--- src/rtl/pipe_stage_reg_pkg.sv ---
// Shared definitions for the pipeline-stage register: payload width limit and
// the occupancy state encoding used by the stage controller.
package pipe_stage_reg_pkg;

  localparam int MAX_LENGTH = 32;

  typedef enum logic [1:0] {
    ST_EMPTY = 2'd0,
    ST_ONE   = 2'd1,
    ST_TWO   = 2'd2
  } state_e;

endpackage

--- src/rtl/pipe_stage_ctrl.sv ---
// Occupancy control for one pipeline stage: tracks how many beats are held,
// produces the handshake outputs and the load enables for the data registers.
module pipe_stage_ctrl
  import pipe_stage_reg_pkg::*;
#(
  parameter int SKID = 1
) (
  input  logic       clk,
  input  logic       reset,
  input  logic       flush,
  input  logic       in_valid,
  input  logic       out_ready,
  output logic       in_ready,
  output logic       out_valid,
  output logic [1:0] count,
  output logic       load_main,
  output logic       load_skid,
  output logic       main_sel_skid
);

  if (SKID != 0) begin : g_skid
    state_e state, state_next;
    logic   in_ready_q;
    logic   accept, fire;

    assign accept = in_valid & in_ready_q;
    assign fire   = (state != ST_EMPTY) & out_ready;

    // NOTE: non-blocking assignments for every flop so all state updates see
    // pre-edge values regardless of block evaluation order.
    always_ff @(posedge clk) begin
      if (reset) begin
        state      <= ST_EMPTY;
        in_ready_q <= 1'b1;
      end else begin
        state      <= state_next;
        in_ready_q <= (state_next != ST_TWO);
      end
    end

    // NOTE: every output of this block gets a default first, so no path
    // through the case can leave one unassigned and infer a latch.
    always_comb begin
      state_next    = state;
      load_main     = 1'b0;
      load_skid     = 1'b0;
      main_sel_skid = 1'b0;
      case (state)
        ST_EMPTY: begin
          if (accept) begin
            state_next = ST_ONE;
            load_main  = 1'b1;
          end
        end
        ST_ONE: begin
          if (accept && fire) begin
            load_main = 1'b1;
          end else if (accept) begin
            state_next = ST_TWO;
            load_skid  = 1'b1;
          end else if (fire) begin
            state_next = ST_EMPTY;
          end
        end
        ST_TWO: begin
          if (fire) begin
            state_next    = ST_ONE;
            load_main     = 1'b1;
            main_sel_skid = 1'b1;
          end
        end
        default: state_next = ST_EMPTY;
      endcase
      // Flush only clears validity; data registers are left untouched.
      if (flush) begin
        state_next = ST_EMPTY;
        load_main  = 1'b0;
        load_skid  = 1'b0;
      end
    end

    assign in_ready  = in_ready_q;
    assign out_valid = (state != ST_EMPTY);
    assign count     = state;
  end else begin : g_single
    logic valid_q;
    logic accept, fire;

    assign in_ready = out_ready | ~valid_q;
    assign accept   = in_valid & in_ready;
    assign fire     = valid_q & out_ready;

    always_ff @(posedge clk) begin
      if (reset || flush) valid_q <= 1'b0;
      else if (accept)    valid_q <= 1'b1;
      else if (fire)      valid_q <= 1'b0;
    end

    assign load_main     = accept & ~flush;
    assign load_skid     = 1'b0;
    assign main_sel_skid = 1'b0;
    assign out_valid     = valid_q;
    assign count         = {1'b0, valid_q};
  end

endmodule

--- src/rtl/pipe_stage_reg.sv ---
// Valid/ready pipeline-stage register with stall, flush and an optional
// two-entry skid buffer; main always holds the oldest beat.
module pipe_stage_reg
  import pipe_stage_reg_pkg::*;
#(
  parameter int               WIDTH     = MAX_LENGTH,
  parameter int               SKID      = 1,
  parameter logic [WIDTH-1:0] RESET_VAL = '0
) (
  input  logic             clk,
  input  logic             reset,
  input  logic             flush,
  input  logic             in_valid,
  input  logic [WIDTH-1:0] in_data,
  output logic             in_ready,
  output logic             out_valid,
  output logic [WIDTH-1:0] out_data,
  input  logic             out_ready,
  output logic [1:0]       count
);

  logic [WIDTH-1:0] main_q, skid_q;
  logic             load_main, load_skid, main_sel_skid;

  pipe_stage_ctrl #(.SKID(SKID)) u_ctrl (
    .clk          (clk),
    .reset        (reset),
    .flush        (flush),
    .in_valid     (in_valid),
    .out_ready    (out_ready),
    .in_ready     (in_ready),
    .out_valid    (out_valid),
    .count        (count),
    .load_main    (load_main),
    .load_skid    (load_skid),
    .main_sel_skid(main_sel_skid)
  );

  // NOTE: the data registers are reset as well, because out_data must show
  // RESET_VAL straight out of reset.
  always_ff @(posedge clk) begin
    if (reset) begin
      main_q <= RESET_VAL;
      skid_q <= RESET_VAL;
    end else begin
      if (load_main) main_q <= main_sel_skid ? skid_q : in_data;
      if (load_skid) skid_q <= in_data;
    end
  end

  assign out_data = main_q;

endmodule

--- config.mk ---
export PLATFORM = asap7
export DESIGN_NAME = pipe_stage_reg
export DESIGN_NICKNAME = d
export VERILOG_FILES = /design/src/rtl/pipe_stage_reg_pkg.sv /design/src/rtl/pipe_stage_ctrl.sv /design/src/rtl/pipe_stage_reg.sv
export SDC_FILE = /design/constraint.sdc
export NUM_CORES = 1
export LEC_CHECK = 0
export BUFFER_PORTS_ARGS = -buffer_cell BUFx2_ASAP7_75t_R
export CAP_MARGIN = 25
export CORE_MARGIN = 0.5
export CORE_UTILIZATION = 50
export CORNER = BC
export DETAILED_ROUTE_END_ITERATION = 10
export PLACE_DENSITY = 0.86
export SLEW_MARGIN = 0
export SYNTH_ARGS = -nofsm -noshare
export SYNTH_HDL_FRONTEND = slang
export SYNTH_HIERARCHICAL = 1
export SYNTH_MINIMUM_KEEP_SIZE = 0
export SYNTH_SLANG_ARGS = --single-unit
--- constraint.sdc ---
# times in ps, capacitances in fF
create_clock -name clk -period 160 [get_ports clk]
set_input_delay 8 -clock clk [delete_from_list [all_inputs] [get_ports clk]]
set_output_delay 8 -clock clk [all_outputs]
set_load 2 [all_outputs]
-- Word-level counts from Yosys, hierarchy flattened
Cells that the tools add are included.
- word-level logic and storage cells: 29
- output and inout port bits: 36
- register bits after elaboration: 67
- mux-type cells: 17
- eq/ne operators: 3
- reduce and logical (&&, ||, !) cells: 3
- bitwise gates (word level): 2
- operators by type and width (kind ; number):
    32-bit two-way mux ; 1
    2-bit two-way mux ; 6
    1-bit two-way mux ; 8
    2-bit one-hot mux with 3 select lines ; 1
    1-bit one-hot mux with 3 select lines ; 1
    1-bit bitwise AND ; 2
    2-bit by 1-bit == test with 1-bit output, second input constant ; 1
    2-bit == test, second input constant ; 1
    2-bit logical NOT ; 1
    2-bit != test, second input constant ; 1
    2-bit nonzero test ; 1
    1-bit logical AND ; 1

-- Longest topological paths before layout
Gate-level depths: netlist of the first run.
- depth in word-level cells: 8
- mapped depth: 8

-- Cells and area by module
The synthesis of the first run kept the hierarchy.
- modules (own cells, without submodules) (module ; times used ; area an instance (µm²) ; seq. area each (µm²) ; cells each):
    pipe_stage_reg ; 1 ; 42.063 ; 18.662 ; 317
    pipe_stage_ctrl ; 1 ; 3.018 ; 0.875 ; 26

-- Least setup slack after synthesis of the first run
OpenSTA, ideal clock, no wires.
- path type: flip-flop to flip-flop
- from: reg u_ctrl.g_skid.state[1], in the netlist u_ctrl/count[1]
- to: reg main_q[0], in the netlist out_data[0]
- stages on the path, launching flop included: 8
- slack: -22.7 ps
- data arrival time: 168.1 ps
- data required time: 145.4 ps
- path through: DFFHQNx1 > INVx2 > AND3x2 > OA21x2 > BUFx3 > NAND2x2 > BUFx4f > OAI21x1
- RTL lines (what ; line ; source):
    start: declaration ; pipe_stage_ctrl.sv:22 ; state_e state, state_next;
    start signal: assignment ; pipe_stage_ctrl.sv:36 ; state <= state_next;
    2-bit nonzero test ; pipe_stage_ctrl.sv:27 ; assign fire = (state != ST_EMPTY) & out_ready;
    1-bit bitwise AND ; pipe_stage_ctrl.sv:27 ;
    1-bit two-way mux ; pipe_stage_ctrl.sv:66 ; if (fire) begin
    1-bit two-way mux * ; pipe_stage_ctrl.sv:48 ; case (state)
    net main_sel_skid ; pipe_stage_reg.sv:23 ; logic load_main, load_skid, main_sel_skid;
    32-bit two-way mux * ; pipe_stage_reg.sv:46 ; if (load_main) main_q <= main_sel_skid ? skid_q : in_data;
    end signal: assignment ; pipe_stage_reg.sv:46 ;
    end: declaration ; pipe_stage_reg.sv:22 ; logic [WIDTH-1:0] main_q, skid_q;
Mark *: on every way through the listed nets, which the timed path passes. The rest lies on a longest branch.
A chain may end at the register's enable or synchronous reset.

-- Worst setup path in the final report of the first run
- from: reg u_ctrl.g_skid.state[0], in the netlist u_ctrl/count[0]
- to: reg main_q[14], in the netlist out_data[14]
- word-level cells in the longest chain between the ends: 6
- ends and longest elaborated chain (what ; line ; source):
    2-bit nonzero test ; pipe_stage_ctrl.sv:27 ;
    1-bit bitwise AND ; pipe_stage_ctrl.sv:27 ;
    1-bit logical AND ; pipe_stage_ctrl.sv:56 ; if (accept && fire) begin
    1-bit two-way mux ; pipe_stage_ctrl.sv:56 ;
    1-bit one-hot mux with 3 select lines * ; pipe_stage_ctrl.sv:48 ;
    1-bit two-way mux * ; pipe_stage_ctrl.sv:75 ; if (flush) begin
    net load_main ; pipe_stage_reg.sv:23 ;
Marks and branches as above.

==> flow_summary.html, run 1 <==
<table>
<tr><th>Metric</th><th>Value</th></tr>
<tr><th colspan="2">Placed design</th></tr>
<tr><td>Count of port buffers added during placement</td><td>72</td></tr>
<tr><td>Placement-stage cell area</td><td>between 50 and 60 um2</td></tr>
<tr><td>Placed cell count</td><td>478</td></tr>
<tr><td>Routability-driven placement congestion ratio</td><td>between 0.5 and 0.6</td></tr>
<tr><td>Sum of net half-perimeters after detailed placement</td><td>between 500 and 600 um</td></tr>
<tr><th colspan="2">Setup path</th></tr>
<tr><td>R2R cell count</td><td>6</td></tr>
<tr><td>Critical path required time</td><td>~200 ps</td></tr>
<tr><td>Kind of critical path</td><td>register to register</td></tr>
<tr><td>Kind of end point of the critical path</td><td>register</td></tr>
<tr><td>Critical Path Source Type</td><td>register</td></tr>
<tr><td>Reg2Reg Launch Point</td><td>u_ctrl/count[0]</td></tr>
<tr><td>Data arrival time at the worst-slack endpoint</td><td>213 ps</td></tr>
<tr><td>Worst reg2reg setup slack</td><td>-17 ps</td></tr>
<tr><td>Critical R2R Capture</td><td>out_data[14]</td></tr>
<tr><td>Largest driver fanout on the critical path</td><td>19</td></tr>
<tr><th colspan="2">STA</th></tr>
<tr><td>RSZ-0062 raised after global routing</td><td>yes</td></tr>
<tr><td>Final setup viols</td><td>between 60 and 70</td></tr>
<tr><td>Transition at the pin with the smallest max-transition slack</td><td>just over 70 ps</td></tr>
<tr><td>Part of the cycle the worst path needs</td><td>1.105</td></tr>
<tr><td>Worst setup skew after layout</td><td>between 3 and 4 ps</td></tr>
<tr><td>Highest Clock Rate</td><td>between 5 and 6 GHz</td></tr>
<tr><td>Endpoints failing hold</td><td>0</td></tr>
<tr><td>Worst setup slack after layout</td><td>-16.80 ps</td></tr>
<tr><td>Max Slew Vio Count</td><td>0</td></tr>
<tr><td>Relative slew margins</td><td>0.7801</td></tr>
<tr><td>Final critical-path required period</td><td>176.8 ps</td></tr>
<tr><th colspan="2">Die</th></tr>
<tr><td>Count of pins on the block boundary</td><td>73</td></tr>
<tr><td>Floorplan Core Area</td><td>just under 90 um2</td></tr>
<tr><td>Initial Utilization</td><td>0.5048</td></tr>
<tr><td>Overall die area</td><td>~110 um2</td></tr>
<tr><td>Standard-cell rows</td><td>35</td></tr>
<tr><td>Width of the die</td><td>10.50 um</td></tr>
<tr><td>Die height</td><td>between 10 and 15 um</td></tr>
<tr><th colspan="2">Min path</th></tr>
<tr><td>Min-Delay Startpoint</td><td>in_data[25]</td></tr>
<tr><td>Tightest Hold Check Type</td><td>input pin to register</td></tr>
<tr><td>Hold Crit Endpoint</td><td>skid_q[25]</td></tr>
<tr><td>Worst Hold Depth</td><td>4</td></tr>
<tr><th colspan="2">Yosys</th></tr>
<tr><td>Number of warning messages in the yosys log</td><td>33</td></tr>
<tr><td>Share of async-settable or async-resettable flops after synthesis</td><td>0</td></tr>
<tr><td>Most used flip-flop cell after synthesis</td><td>DFFHQNx1_ASAP7_75t_R</td></tr>
<tr><td>Gate count after technology mapping</td><td>between 300 and 400</td></tr>
<tr><td>Syn avg cell area</td><td>between 0.1 and 0.15 um2</td></tr>
<tr><td>Post-synthesis register bit count</td><td>67</td></tr>
<tr><td>Post-synthesis net count</td><td>380</td></tr>
<tr><td>Most frequent cells after synthesis</td><td>DFFHQNx1_ASAP7_75t_R (67), INVx1_ASAP7_75t_R (36), AO21x1_ASAP7_75t_R (35)</td></tr>
<tr><td>Post-synth design cell area</td><td>between 40 and 50 um2</td></tr>
<tr><td>Most repeated cell in the gate-level netlist after synthesis</td><td>DFFHQNx1_ASAP7_75t_R</td></tr>
<tr><td>Seq/Total Area, Yosys</td><td>0.4334</td></tr>
<tr><td>Share of the synthesized area in the top cell type</td><td>0.4334</td></tr>
<tr><td>Count of cell types in the netlist</td><td>25</td></tr>
<tr><td>Dominant cell type by area after synthesis</td><td>DFFHQNx1_ASAP7_75t_R</td></tr>
<tr><td>Top area cells in the synthesized netlist</td><td>DFFHQNx1_ASAP7_75t_R (43%), OA211x2_ASAP7_75t_R (8.5%), OAI21x1_ASAP7_75t_R (8.3%), AO21x1_ASAP7_75t_R (6.8%), NAND2x1_ASAP7_75t_R (6.6%)</td></tr>
<tr><th colspan="2">Global route</th></tr>
<tr><td>Vias in the first global route</td><td>roughly 3,400</td></tr>
<tr><td>Pin count of the biggest net entering global routing</td><td>between 40 and 50</td></tr>
<tr><td>Global-route total usage across every layer</td><td>0.09517</td></tr>
<tr><td>First-pass GRT wire length</td><td>roughly 1.4 mm</td></tr>
<tr><td>Total overflow reported by the global router</td><td>0</td></tr>
<tr><th colspan="2">Drt</th></tr>
<tr><td>DR vias</td><td>3,509</td></tr>
<tr><td>Via count normalized by instance count</td><td>just over 6</td></tr>
<tr><td>Number of design rule violations left after detail routing</td><td>0</td></tr>
<tr><td>Final routed wirelength across all metal layers</td><td>~840 um</td></tr>
<tr><td>Detailed router's first-iteration violation count</td><td>47</td></tr>
<tr><td>DR pass1 iterations</td><td>2</td></tr>
<tr><td>Mean routed wirelength per cell</td><td>approximately 1.5 um</td></tr>
<tr><td>Number of nets still failing antenna checks after routing</td><td>0</td></tr>
<tr><th colspan="2">Pwr</th></tr>
<tr><td>Power density over the cells</td><td>roughly 21,000 nW/um2</td></tr>
<tr><td>Power, Total</td><td>1263 uW</td></tr>
<tr><td>Peak supply drop</td><td>between 6 and 7 mV</td></tr>
<tr><td>Leakage component of the power</td><td>about 0.038 uW</td></tr>
<tr><th colspan="2">Flow run</th></tr>
<tr><td>Count of max-cap constraint violations</td><td>0</td></tr>
<tr><th colspan="2">Cells and area</th></tr>
<tr><td>Fraction of layout instances using a drive strength above 1</td><td>0.4520</td></tr>
<tr><td>Signed area change from the synthesized netlist to the final layout</td><td>30.98%</td></tr>
<tr><td>Final-stage net count</td><td>532</td></tr>
<tr><td># diodes</td><td>0</td></tr>
<tr><td>Number of non-filler instances in the completed layout</td><td>570</td></tr>
<tr><td>Final standard cell area without fillers</td><td>just under 60 um2</td></tr>
<tr><th colspan="2">Clocking</th></tr>
<tr><td>Latest clock arrival within the worst-skew pair</td><td>around 45 ps</td></tr>
<tr><td>Clock tree sinks</td><td>67</td></tr>
<tr><td>CTS clock-pin slew for the worst setup and hold paths</td><td>around 24 ps</td></tr>
<tr><td>Number of CTS-inserted buffers</td><td>9</td></tr>
<tr><td>TritonCTS clock tree</td><td>done</td></tr>
<tr><td>Deepest clock path buffer count</td><td>2</td></tr>
<tr><td>Buffer type at the clock tree root</td><td>BUFx2_ASAP7_75t_R</td></tr>
<tr><td>Number of H-tree levels</td><td>3</td></tr>
<tr><th colspan="2">Run status</th></tr>
<tr><td>Outcome</td><td>complete, but fails checks</td></tr>
<tr><td>Failing checks</td><td>negative setup slack</td></tr>
</table>
==> worst max-delay path: stages (launching register included) <==
cell and delay (ps):
DFFHQNx2_ASAP7_75t_R 52, OR2x2_ASAP7_75t_R 22, AND4x1_ASAP7_75t_R 13, OA21x2_ASAP7_75t_R 24
BUFx6f_ASAP7_75t_R 21, OR3x1_ASAP7_75t_R 25, OAI21x1_ASAP7_75t_R 6
==> layer usage <==
metal | track usage | vias to the layer above | wire [um]
M7 | 0 | - | 0
M6 | 0 | 0 | 0
M5 | 0.03548 | 0 | 28
M4 | 0.02391 | 48 | 60
M3 | 0.1966 | 174 | 419
M2 | 0.2073 | 1839 | 327
M1 | - | 1448 | -
==> cells by family (layout without fill, tap and decap cells) <==
| family | count (synthesis) | count (layout) | share of synthesized area |
|---|---|---|---|
| compound gates | 103 | 103 | 0.2458 |
| flops | 67 | 67 | 0.4334 |
| simple gates | 107 | 107 | 0.2105 |
| buf+inv | 66 | 223 | 0.1103 |
==> state kept, by name, summed over array words and instances, names as in the netlist <==
signal	flops
skid_q	32
u_ctrl/in_ready	1
out_data	32
u_ctrl/count	2
==> worst max path at each step <==
stage                     slack, ps      endpoint       startpoint  depth (start not counted)
final                           -17  out_data[14]  u_ctrl/count[0]                          6
after floorplan                 -16   out_data[0]  u_ctrl/count[1]                          7
after CTS                       -16  out_data[22]  u_ctrl/count[0]                          6
after detailed placement        -17  out_data[25]  u_ctrl/count[0]                          6
after global routing            -20  out_data[14]  u_ctrl/count[0]                          6
after global placement          -15  out_data[25]  u_ctrl/count[0]                          6
==> layout by cell type, fill, tap and decap left out, types with 2 or more instances in the layout <==
master / Yosys / final
NAND2x1_ASAP7_75t_R: 34 / 34
BUFx2_ASAP7_75t_R: 12 / 156
OAI21x1_ASAP7_75t_R: 32 / 32
AO21x1_ASAP7_75t_R: 35 / 35
NOR2x1_ASAP7_75t_R: 34 / 34
OA211x2_ASAP7_75t_R: 33 / 33
BUFx3_ASAP7_75t_R: 4 / 12
INVx1_ASAP7_75t_R: 36 / 36
INVx3_ASAP7_75t_R: 1 / 2
DFFHQNx1_ASAP7_75t_R: 67 / 66
BUFx12f_ASAP7_75t_R: 4 / 3
OR3x1_ASAP7_75t_R: 33 / 33
BUFx4_ASAP7_75t_R: 0 / 3
BUFx4f_ASAP7_75t_R: 4 / 2
BUFx6f_ASAP7_75t_R: 3 / 5
==> stage by stage <==
stage          hold WS [ps]  utilization  worst slack [ps]  TNS [ps]
2_1_floorplan         14.02            -            -16.32    -900.1
3_3_place_gp          30.45       0.5768            -14.75    -761.7
3_5_place_dp          31.94       0.5768            -16.84    -880.8
4_1_cts              0.3866       0.6596            -15.51    -836.5
5_1_grt               4.295       0.6612            -19.88     -1096
6_report              6.130       0.6612            -16.80    -888.7
==> where the power goes <==
group	total [uW]	internal [uW]	switching, uW
registers	669	656	13.0
logic	207	112	95.4
clock network	387	166	221
==> layout make-up <==
| cell class | count | area (um2) |
|---|---|---|
| timing repair buffer | 168 | 13.62 |
| fill | 475 | 30.25 |
| inverter | 39 | 1.793 |
| multi-input combinational | 210 | 20.67 |
| tap | 70 | 2.041 |
| clock inverter | 1 | 0.07290 |
| sequential | 67 | 19.55 |
| clock buffer | 15 | 1.298 |
==> what timing repair did <==
item,in CTS,in global routing
resized for setup,6,2
setup endpoints to repair,64,64
gates cloned,4,0
pin swaps,5,7
hold endpoints to repair,67,1
hold buffers,70,1
setup buffers,1,0
(Power assumes the default switching activity.)
==> run 2, diff against run 1 <==
--- a/config.mk
+++ b/config.mk
@@ -7,11 +7,13 @@
 export LEC_CHECK = 0
 export BUFFER_PORTS_ARGS = -buffer_cell BUFx2_ASAP7_75t_R
 export CAP_MARGIN = 25
+export CELL_PAD_IN_SITES_DETAIL_PLACEMENT = 1
+export CELL_PAD_IN_SITES_GLOBAL_PLACEMENT = 2
 export CORE_MARGIN = 0.5
-export CORE_UTILIZATION = 50
+export CORE_UTILIZATION = 32
 export CORNER = BC
 export DETAILED_ROUTE_END_ITERATION = 10
-export PLACE_DENSITY = 0.86
+export PLACE_DENSITY = 0.85
 export SLEW_MARGIN = 0
 export SYNTH_ARGS = -nofsm -noshare
 export SYNTH_HDL_FRONTEND = slang
==> flow_summary.html, run 2 (same netlist as run 1, synthesis figures left out) <==
<table>
<tr><th>Metric</th><th>Value</th></tr>
<tr><th colspan="2">Setup path</th></tr>
<tr><td>Kind of critical path</td><td>register to register</td></tr>
<tr><td>Worst-path cell chain</td><td>INVx2 -&gt; AND3x4 -&gt; OA21x2 -&gt; NAND2x2 -&gt; BUFx12f -&gt; OAI21x1</td></tr>
<tr><td>Critical path required time</td><td>approximately 200 ps</td></tr>
<tr><td>Data arrival time at the worst-slack endpoint</td><td>between 200 and 250 ps</td></tr>
<tr><td>Largest driver fanout on the critical path</td><td>16</td></tr>
<tr><td>Slowest cell on crit path</td><td>DFFHQNx2_ASAP7_75t_R</td></tr>
<tr><td>Kind of cell adding the most delay to the critical path</td><td>flip-flops</td></tr>
<tr><td>Delay of the slowest cell on the worst path</td><td>roughly 50 ps</td></tr>
<tr><td>Kind of end point of the critical path</td><td>register</td></tr>
<tr><td>Combined buffer and inverter count along the critical path</td><td>2</td></tr>
<tr><td>Critical Path Source Type</td><td>register</td></tr>
<tr><th colspan="2">Die</th></tr>
<tr><td>Floorplan Core Area</td><td>137.3 um2</td></tr>
<tr><td>Width of the die</td><td>between 10 and 15 um</td></tr>
<tr><td>Standard-cell rows</td><td>43</td></tr>
<tr><td>Overall die area</td><td>between 150 and 200 um2</td></tr>
<tr><td>Count of pins on the block boundary</td><td>73</td></tr>
<tr><td>Die height</td><td>12.87 um</td></tr>
<tr><td>Initial Utilization</td><td>0.3283</td></tr>
<tr><th colspan="2">Cells and area</th></tr>
<tr><td>Commonest cells after routing, fill and taps aside</td><td>BUFx2_ASAP7_75t_R (145), DFFHQNx1_ASAP7_75t_R (66), INVx1_ASAP7_75t_R (35), AO21x1_ASAP7_75t_R (35)</td></tr>
<tr><td>Number of non-filler instances in the completed layout</td><td>a little under 600</td></tr>
<tr><td>Area of the multi-input gates</td><td>approximately 22 um2</td></tr>
<tr><td>Final standard cell area without fillers</td><td>62.40 um2</td></tr>
<tr><td>End-of-flow core utilization</td><td>0.4545</td></tr>
<tr><td>Signed area change from the synthesized netlist to the final layout</td><td>38.42%</td></tr>
<tr><td>Final-stage net count</td><td>543</td></tr>
<tr><td>Most common cell after layout, fill and taps aside</td><td>BUFx2_ASAP7_75t_R</td></tr>
<tr><td>Fraction of layout instances using a drive strength above 1</td><td>0.4882</td></tr>
<tr><td>Area used by sequential logic in the layout</td><td>approximately 20 um2</td></tr>
<tr><td># diodes</td><td>0</td></tr>
<tr><td>Filler Cells Inserted</td><td>approximately 910</td></tr>
<tr><th colspan="2">Clocking</th></tr>
<tr><td>TritonCTS clock tree</td><td>done</td></tr>
<tr><td>Clock tree sinks</td><td>67</td></tr>
<tr><td>Deepest clock path buffer count</td><td>2</td></tr>
<tr><td>Number of CTS-inserted buffers</td><td>9</td></tr>
<tr><td>CTS clock-pin slew for the worst setup and hold paths</td><td>16 ps</td></tr>
<tr><td>Latest clock arrival within the worst-skew pair</td><td>about 47 ps</td></tr>
<tr><td>Number of H-tree levels</td><td>3</td></tr>
<tr><td>Buffer type at the clock tree root</td><td>BUFx4_ASAP7_75t_R</td></tr>
<tr><th colspan="2">Run status</th></tr>
<tr><td>Outcome</td><td>complete, but fails checks</td></tr>
<tr><td>Failing checks</td><td>negative setup slack</td></tr>
<tr><th colspan="2">Drt</th></tr>
<tr><td>M3 layer wire length in the routed design</td><td>496 um</td></tr>
<tr><td>DR pass1 iterations</td><td>3</td></tr>
<tr><td>Number of design rule violations left after detail routing</td><td>0</td></tr>
<tr><td>DR vias</td><td>3,605</td></tr>
<tr><td>Via count normalized by instance count</td><td>6.069</td></tr>
<tr><td>Mean routed wirelength per cell</td><td>1.694 um</td></tr>
<tr><td>Routed M2 length</td><td>roughly 420 um</td></tr>
<tr><td>Detailed router's first-iteration violation count</td><td>slightly above 40</td></tr>
<tr><td>M4 wire len</td><td>between 60 and 70 um</td></tr>
<tr><td>Number of nets still failing antenna checks after routing</td><td>0</td></tr>
<tr><td>Final routed wirelength across all metal layers</td><td>a little over 1 mm</td></tr>
<tr><td>Highest metal layer used by the detailed router</td><td>M5</td></tr>
<tr><th colspan="2">STA</th></tr>
<tr><td>Worst hold slack</td><td>between 5 and 6 ps</td></tr>
<tr><td>Part of the cycle the worst path needs</td><td>1.081</td></tr>
<tr><td>Transition at the pin with the smallest max-transition slack</td><td>roughly 73 ps</td></tr>
<tr><td>Final setup viols</td><td>65</td></tr>
<tr><td>Endpoints failing hold</td><td>0</td></tr>
<tr><td>Highest Clock Rate</td><td>about 5.8 GHz</td></tr>
<tr><td>Max Slew Vio Count</td><td>0</td></tr>
<tr><td>Worst setup skew after layout</td><td>2.945 ps</td></tr>
<tr><td>RSZ-0062 raised after global routing</td><td>yes</td></tr>
<tr><td>Relative slew margins</td><td>0.7731</td></tr>
<tr><td>Worst setup slack after layout</td><td>-12.93 ps</td></tr>
<tr><td>Final critical-path required period</td><td>about 170 ps</td></tr>
<tr><th colspan="2">Global route</th></tr>
<tr><td>Pin count of the biggest net entering global routing</td><td>35</td></tr>
<tr><td>Total overflow reported by the global router</td><td>0</td></tr>
<tr><td>First-pass GRT wire length</td><td>approximately 1.7 mm</td></tr>
<tr><td>Vias in the first global route</td><td>between 3,000 and 4,000</td></tr>
<tr><td>Global-route total usage across every layer</td><td>0.07996</td></tr>
<tr><th colspan="2">Placed design</th></tr>
<tr><td>Count of port buffers added during placement</td><td>72</td></tr>
<tr><td>Routability-driven placement congestion ratio</td><td>about 0.51</td></tr>
<tr><td>Placed cell count</td><td>around 500</td></tr>
<tr><td>Placement-stage cell area</td><td>52.47 um2</td></tr>
<tr><td>Sum of net half-perimeters after detailed placement</td><td>between 600 and 700 um</td></tr>
<tr><th colspan="2">Pwr</th></tr>
<tr><td>Peak supply drop</td><td>6.013 mV</td></tr>
<tr><td>Power, Total</td><td>~1300 uW</td></tr>
<tr><td>Power density over the cells</td><td>20,440 nW/um2</td></tr>
<tr><td>Leakage component of the power</td><td>about 0.043 uW</td></tr>
<tr><th colspan="2">Min path</th></tr>
<tr><td>Tightest Hold Check Type</td><td>input pin to register</td></tr>
<tr><th colspan="2">Flow run</th></tr>
<tr><td>Count of max-cap constraint violations</td><td>0</td></tr>
</table>
## run 2: cell count changes in the layout (fill, tap and decap cells not counted), sizes merged
cell and change:
BUF +8
## run 2: power by group
group	internal, uW	switching (uW)	leakage [uW]
clock	173	208	0.000902
sequential	660	12.9	0.0110
combinational	120	101	0.0307
## run 2: layout make-up
cell class / count / share of cell area
inverter: 39 / 0.02921
timing repair inverter: 1 / 0.001636
clock buffer: 13 / 0.02009
timing repair buffer: 178 / 0.2502
multi-input combinational: 210 / 0.3453
tap: 86 / 0.04019
sequential: 67 / 0.3133
## run 2: tightest hold or removal path: stages
cell and delay (ps):
BUFx2_ASAP7_75t_R 10, BUFx2_ASAP7_75t_R 12, BUFx2_ASAP7_75t_R 13, OA211x2_ASAP7_75t_R 21
## run 2: metal layers
layer  global-route usage  vias to the layer above
M2                 0.1710                     1951
M4                0.03142                       45
M3                 0.1607                      142
M5                0.02671                        0
M7                      0                        -
M6                      0                        0
M1                      -                     1467
## run 2: repair_timing
action                                  4_1_cts  5_1_grt
endpoints found under the hold margin        67        0
resized for setup                            25       19
hold buffers                                 70        0
pin swaps                                    11        6
endpoints found under the setup margin       64       66
setup buffers                                 4        2
cloned                                        8        0
## run 2: per-stage QoR
step           setup slack [ps]  TNS [ps]
2_1_floorplan            -16.32    -900.1
3_3_place_gp             -12.91    -728.7
3_5_place_dp             -14.99    -854.9
4_1_cts                  -8.691    -453.6
5_1_grt                  -16.33    -875.3
6_report                 -12.93    -625.4
## run 2: worst paths after layout
path	startpoint	endpoint	slack (ps)	cells past startpoint
max	u_ctrl/count[1]	out_data[16]	-13	6
min	in_data[29]	skid_q[29]	6	4
max reg2reg	u_ctrl/count[1]	out_data[16]	-13	6
min reg2reg	out_data[4]	out_data[4]	44	2
==> run 3, diff against run 2 <==
--- a/config.mk
+++ b/config.mk
@@ -13,7 +13,8 @@
 export CORE_UTILIZATION = 32
 export CORNER = BC
 export DETAILED_ROUTE_END_ITERATION = 10
-export PLACE_DENSITY = 0.85
+export PLACE_DENSITY = 0.78
+export REMOVE_ABC_BUFFERS = 1
 export SLEW_MARGIN = 0
 export SYNTH_ARGS = -nofsm -noshare
 export SYNTH_HDL_FRONTEND = slang
==> flow_summary.html, run 3 (same netlist as run 1, synthesis figures left out) <==
<table>
<tr><th>Metric</th><th>Value</th></tr>
<tr><th colspan="2">Run status</th></tr>
<tr><td>Outcome</td><td>complete, but fails checks</td></tr>
<tr><td>Failing checks</td><td>negative setup slack</td></tr>
<tr><th colspan="2">STA</th></tr>
<tr><td>Endpoints failing hold</td><td>0</td></tr>
<tr><td>Worst setup skew after layout</td><td>between 2 and 3 ps</td></tr>
<tr><td>Transition at the pin with the smallest max-transition slack</td><td>around 41 ps</td></tr>
<tr><td>RSZ-0062 raised after global routing</td><td>yes</td></tr>
<tr><td>Worst setup slack after layout</td><td>-15.91 ps</td></tr>
<tr><td>Worst hold slack</td><td>roughly 5 ps</td></tr>
<tr><td>Max Slew Vio Count</td><td>0</td></tr>
<tr><td>Relative slew margins</td><td>0.8705</td></tr>
<tr><td>Highest Clock Rate</td><td>approximately 5.7 GHz</td></tr>
<tr><td>Part of the cycle the worst path needs</td><td>1.099</td></tr>
<tr><td>Final setup viols</td><td>between 60 and 70</td></tr>
<tr><td>Final critical-path required period</td><td>175.9 ps</td></tr>
<tr><th colspan="2">Setup path</th></tr>
<tr><td>Critical R2R Capture</td><td>out_data[5]</td></tr>
<tr><td>Largest driver fanout on the critical path</td><td>12</td></tr>
<tr><td>Kind of critical path</td><td>register to register</td></tr>
<tr><td>Delay of the slowest cell on the worst path</td><td>about 47 ps</td></tr>
<tr><td>Kind of end point of the critical path</td><td>register</td></tr>
<tr><td>Slowest cell on crit path</td><td>DFFHQNx1_ASAP7_75t_R</td></tr>
<tr><td>Worst-path cell chain</td><td>OR2x2 -&gt; AND4x1 -&gt; OA21x2 -&gt; NAND2x2 -&gt; BUFx6f -&gt; OAI21x1</td></tr>
<tr><td>Reg2Reg Launch Point</td><td>u_ctrl/count[0]</td></tr>
<tr><td>Data arrival time at the worst-slack endpoint</td><td>approximately 210 ps</td></tr>
<tr><td>Critical Path Source Type</td><td>register</td></tr>
<tr><td>Critical path required time</td><td>196 ps</td></tr>
<tr><td>Worst reg2reg setup slack</td><td>-16 ps</td></tr>
<tr><td>R2R cell count</td><td>6</td></tr>
<tr><th colspan="2">Placed design</th></tr>
<tr><td>Sum of net half-perimeters after detailed placement</td><td>667.5 um</td></tr>
<tr><td>Placed cell count</td><td>just under 500</td></tr>
<tr><td>Count of port buffers added during placement</td><td>72</td></tr>
<tr><td>Routability-driven placement congestion ratio</td><td>0.5025</td></tr>
<tr><td>Pre-CTS setup slack</td><td>-12.58 ps</td></tr>
<tr><td>Placement-stage cell area</td><td>52.66 um2</td></tr>
<tr><th colspan="2">Drt</th></tr>
<tr><td>DR pass1 iterations</td><td>2</td></tr>
<tr><td>DR vias</td><td>between 3,000 and 4,000</td></tr>
<tr><td>Detailed router's first-iteration violation count</td><td>52</td></tr>
<tr><td>Number of nets still failing antenna checks after routing</td><td>0</td></tr>
<tr><td>Final routed wirelength across all metal layers</td><td>969 um</td></tr>
<tr><td>Number of design rule violations left after detail routing</td><td>0</td></tr>
<tr><td>Mean routed wirelength per cell</td><td>around 1.6 um</td></tr>
<tr><td>Via count normalized by instance count</td><td>just under 6</td></tr>
<tr><th colspan="2">Die</th></tr>
<tr><td>Width of the die</td><td>~13 um</td></tr>
<tr><td>Standard-cell rows</td><td>43</td></tr>
<tr><td>Die height</td><td>12.87 um</td></tr>
<tr><td>Count of pins on the block boundary</td><td>73</td></tr>
<tr><td>Initial Utilization</td><td>0.3283</td></tr>
<tr><td>Overall die area</td><td>165.6 um2</td></tr>
<tr><td>Floorplan Core Area</td><td>about 140 um2</td></tr>
<tr><th colspan="2">Min path</th></tr>
<tr><td>Hold Crit Endpoint</td><td>skid_q[2]</td></tr>
<tr><td>Tightest Hold Check Type</td><td>input pin to register</td></tr>
<tr><td>Min-Delay Startpoint</td><td>reset</td></tr>
<tr><td>Worst Hold Depth</td><td>3</td></tr>
<tr><th colspan="2">Pwr</th></tr>
<tr><td>Power density over the cells</td><td>22,750 nW/um2</td></tr>
<tr><td>Power, Total</td><td>between 1000 and 1500 uW</td></tr>
<tr><td>Combinational Power Share</td><td>0.152</td></tr>
<tr><td>Net switching power of the design</td><td>335.2 uW</td></tr>
<tr><td>Peak supply drop</td><td>between 5 and 6 mV</td></tr>
<tr><td>Leakage component of the power</td><td>approximately 0.04 uW</td></tr>
<tr><td>Switching portion of total power</td><td>0.2430</td></tr>
<tr><td>Pint</td><td>~1000 uW</td></tr>
<tr><td>Register share of total power</td><td>0.488</td></tr>
<tr><td>Clock network fraction of design power</td><td>0.360</td></tr>
<tr><th colspan="2">Cells and area</th></tr>
<tr><td># diodes</td><td>0</td></tr>
<tr><td>Commonest cells after routing, fill and taps aside</td><td>BUFx2_ASAP7_75t_R (144), DFFHQNx1_ASAP7_75t_R (67), INVx1_ASAP7_75t_R (36)</td></tr>
<tr><td>Final-stage net count</td><td>about 540</td></tr>
<tr><td>Final standard cell area without fillers</td><td>60.65 um2</td></tr>
<tr><td>Filler Cells Inserted</td><td>approximately 930</td></tr>
<tr><td>Signed area change from the synthesized netlist to the final layout</td><td>34.54%</td></tr>
<tr><td>Fraction of layout instances using a drive strength above 1</td><td>0.4533</td></tr>
<tr><td>Number of non-filler instances in the completed layout</td><td>589</td></tr>
<tr><td>Most common cell after layout, fill and taps aside</td><td>BUFx2_ASAP7_75t_R</td></tr>
<tr><th colspan="2">Clocking</th></tr>
<tr><td>CTS clock-pin slew for the worst setup and hold paths</td><td>16 ps</td></tr>
<tr><td>Latest clock arrival within the worst-skew pair</td><td>approximately 47 ps</td></tr>
<tr><td>TritonCTS clock tree</td><td>done</td></tr>
<tr><td>Number of H-tree levels</td><td>3</td></tr>
<tr><td>Deepest clock path buffer count</td><td>2</td></tr>
<tr><td>Number of CTS-inserted buffers</td><td>9</td></tr>
<tr><td>Clock tree sinks</td><td>67</td></tr>
<tr><td>Buffer type at the clock tree root</td><td>BUFx4_ASAP7_75t_R</td></tr>
<tr><th colspan="2">Global route</th></tr>
<tr><td>Total overflow reported by the global router</td><td>0</td></tr>
<tr><td>Pin count of the biggest net entering global routing</td><td>43</td></tr>
<tr><td>Global-route total usage across every layer</td><td>0.07633</td></tr>
<tr><td>Vias in the first global route</td><td>roughly 3,600</td></tr>
<tr><td>First-pass GRT wire length</td><td>roughly 1.6 mm</td></tr>
<tr><th colspan="2">Flow run</th></tr>
<tr><td>Count of max-cap constraint violations</td><td>0</td></tr>
</table>
## run 3: cell count changes in the layout (fill, tap and decap cells not counted), moves of 2 or more
| cell | before | now |
|---|---|---|
| BUFx12_ASAP7_75t_R | 0 | 2 |
| BUFx12f_ASAP7_75t_R | 7 | 4 |
| BUFx3_ASAP7_75t_R | 11 | 15 |
| BUFx6f_ASAP7_75t_R | 14 | 7 |
| NAND2x1_ASAP7_75t_R | 23 | 34 |
| NAND2x2_ASAP7_75t_R | 12 | 1 |
## run 3: timing repair
action                                  in CTS  in global routing
pin swaps                                    1                  1
hold buffers                                70                  0
endpoints found under the hold margin       67                  0
setup buffers                                1                  2
gates cloned                                 2                  1
endpoints found under the setup margin      64                 64
gates resized for setup                      3                  2
## run 3: final cells by class
cell class / instances / area, um2 / area share
Tap cell: 86 / 2.508 / 0.04135
Sequential cell: 67 / 19.54 / 0.3221
Clock buffer: 16 / 1.837 / 0.03029
Inverter: 39 / 1.793 / 0.02957
Timing Repair Buffer: 171 / 14.41 / 0.2375
Multi-Input combinational cell: 210 / 20.57 / 0.3392
## run 3: power groups by stage
stage	clock (uW)	sequential (uW)	combinational [uW]
final	497	673	210
after global routing	524	674	221
after CTS	502	673	211
after detailed placement	0	695	172
after global placement	0	695	171
after floorplan	0	693	96.8
## run 3: per-layer routing
metal,share of wire,wire [um],track usage
M2,0.43,417,0.1718
M3,0.47,458,0.1486
M4,0.067,65,0.03020
M5,0.029,28,0.02213
M6,0,0,0
M7,0,0,0
## run 3: worst max-delay path by stage
stage | startpoint | to | cells past startpoint
6_report | u_ctrl/count[0] | out_data[5] | 6
5_1_grt | u_ctrl/count[0] | skid_q[22] | 6
4_1_cts | u_ctrl/count[0] | out_data[25] | 6
3_5_place_dp | u_ctrl/count[0] | skid_q[18] | 6
3_3_place_gp | u_ctrl/count[0] | out_data[1] | 6
2_1_floorplan | u_ctrl/count[1] | out_data[0] | 5
## run 3: worst max-delay path, delay by kind of cell (launching register included)
kind / cells / cell delay [ps]
AOI/OAI and AO/OA: 2 / 37
buffers and inverters: 1 / 20
DFF: 1 / 47
and+or+nand+nor: 3 / 55
## run 3: metrics by stage
| stage | TNS, ps | util |
|---|---|---|
| after floorplan | -6164 | - |
| after global placement | -516.2 | 0.3836 |
| after detailed placement | -708.8 | 0.3836 |
| after CTS | -638.5 | 0.4388 |
| after global routing | -1123 | 0.4418 |
| final | -764.3 | 0.4418 |
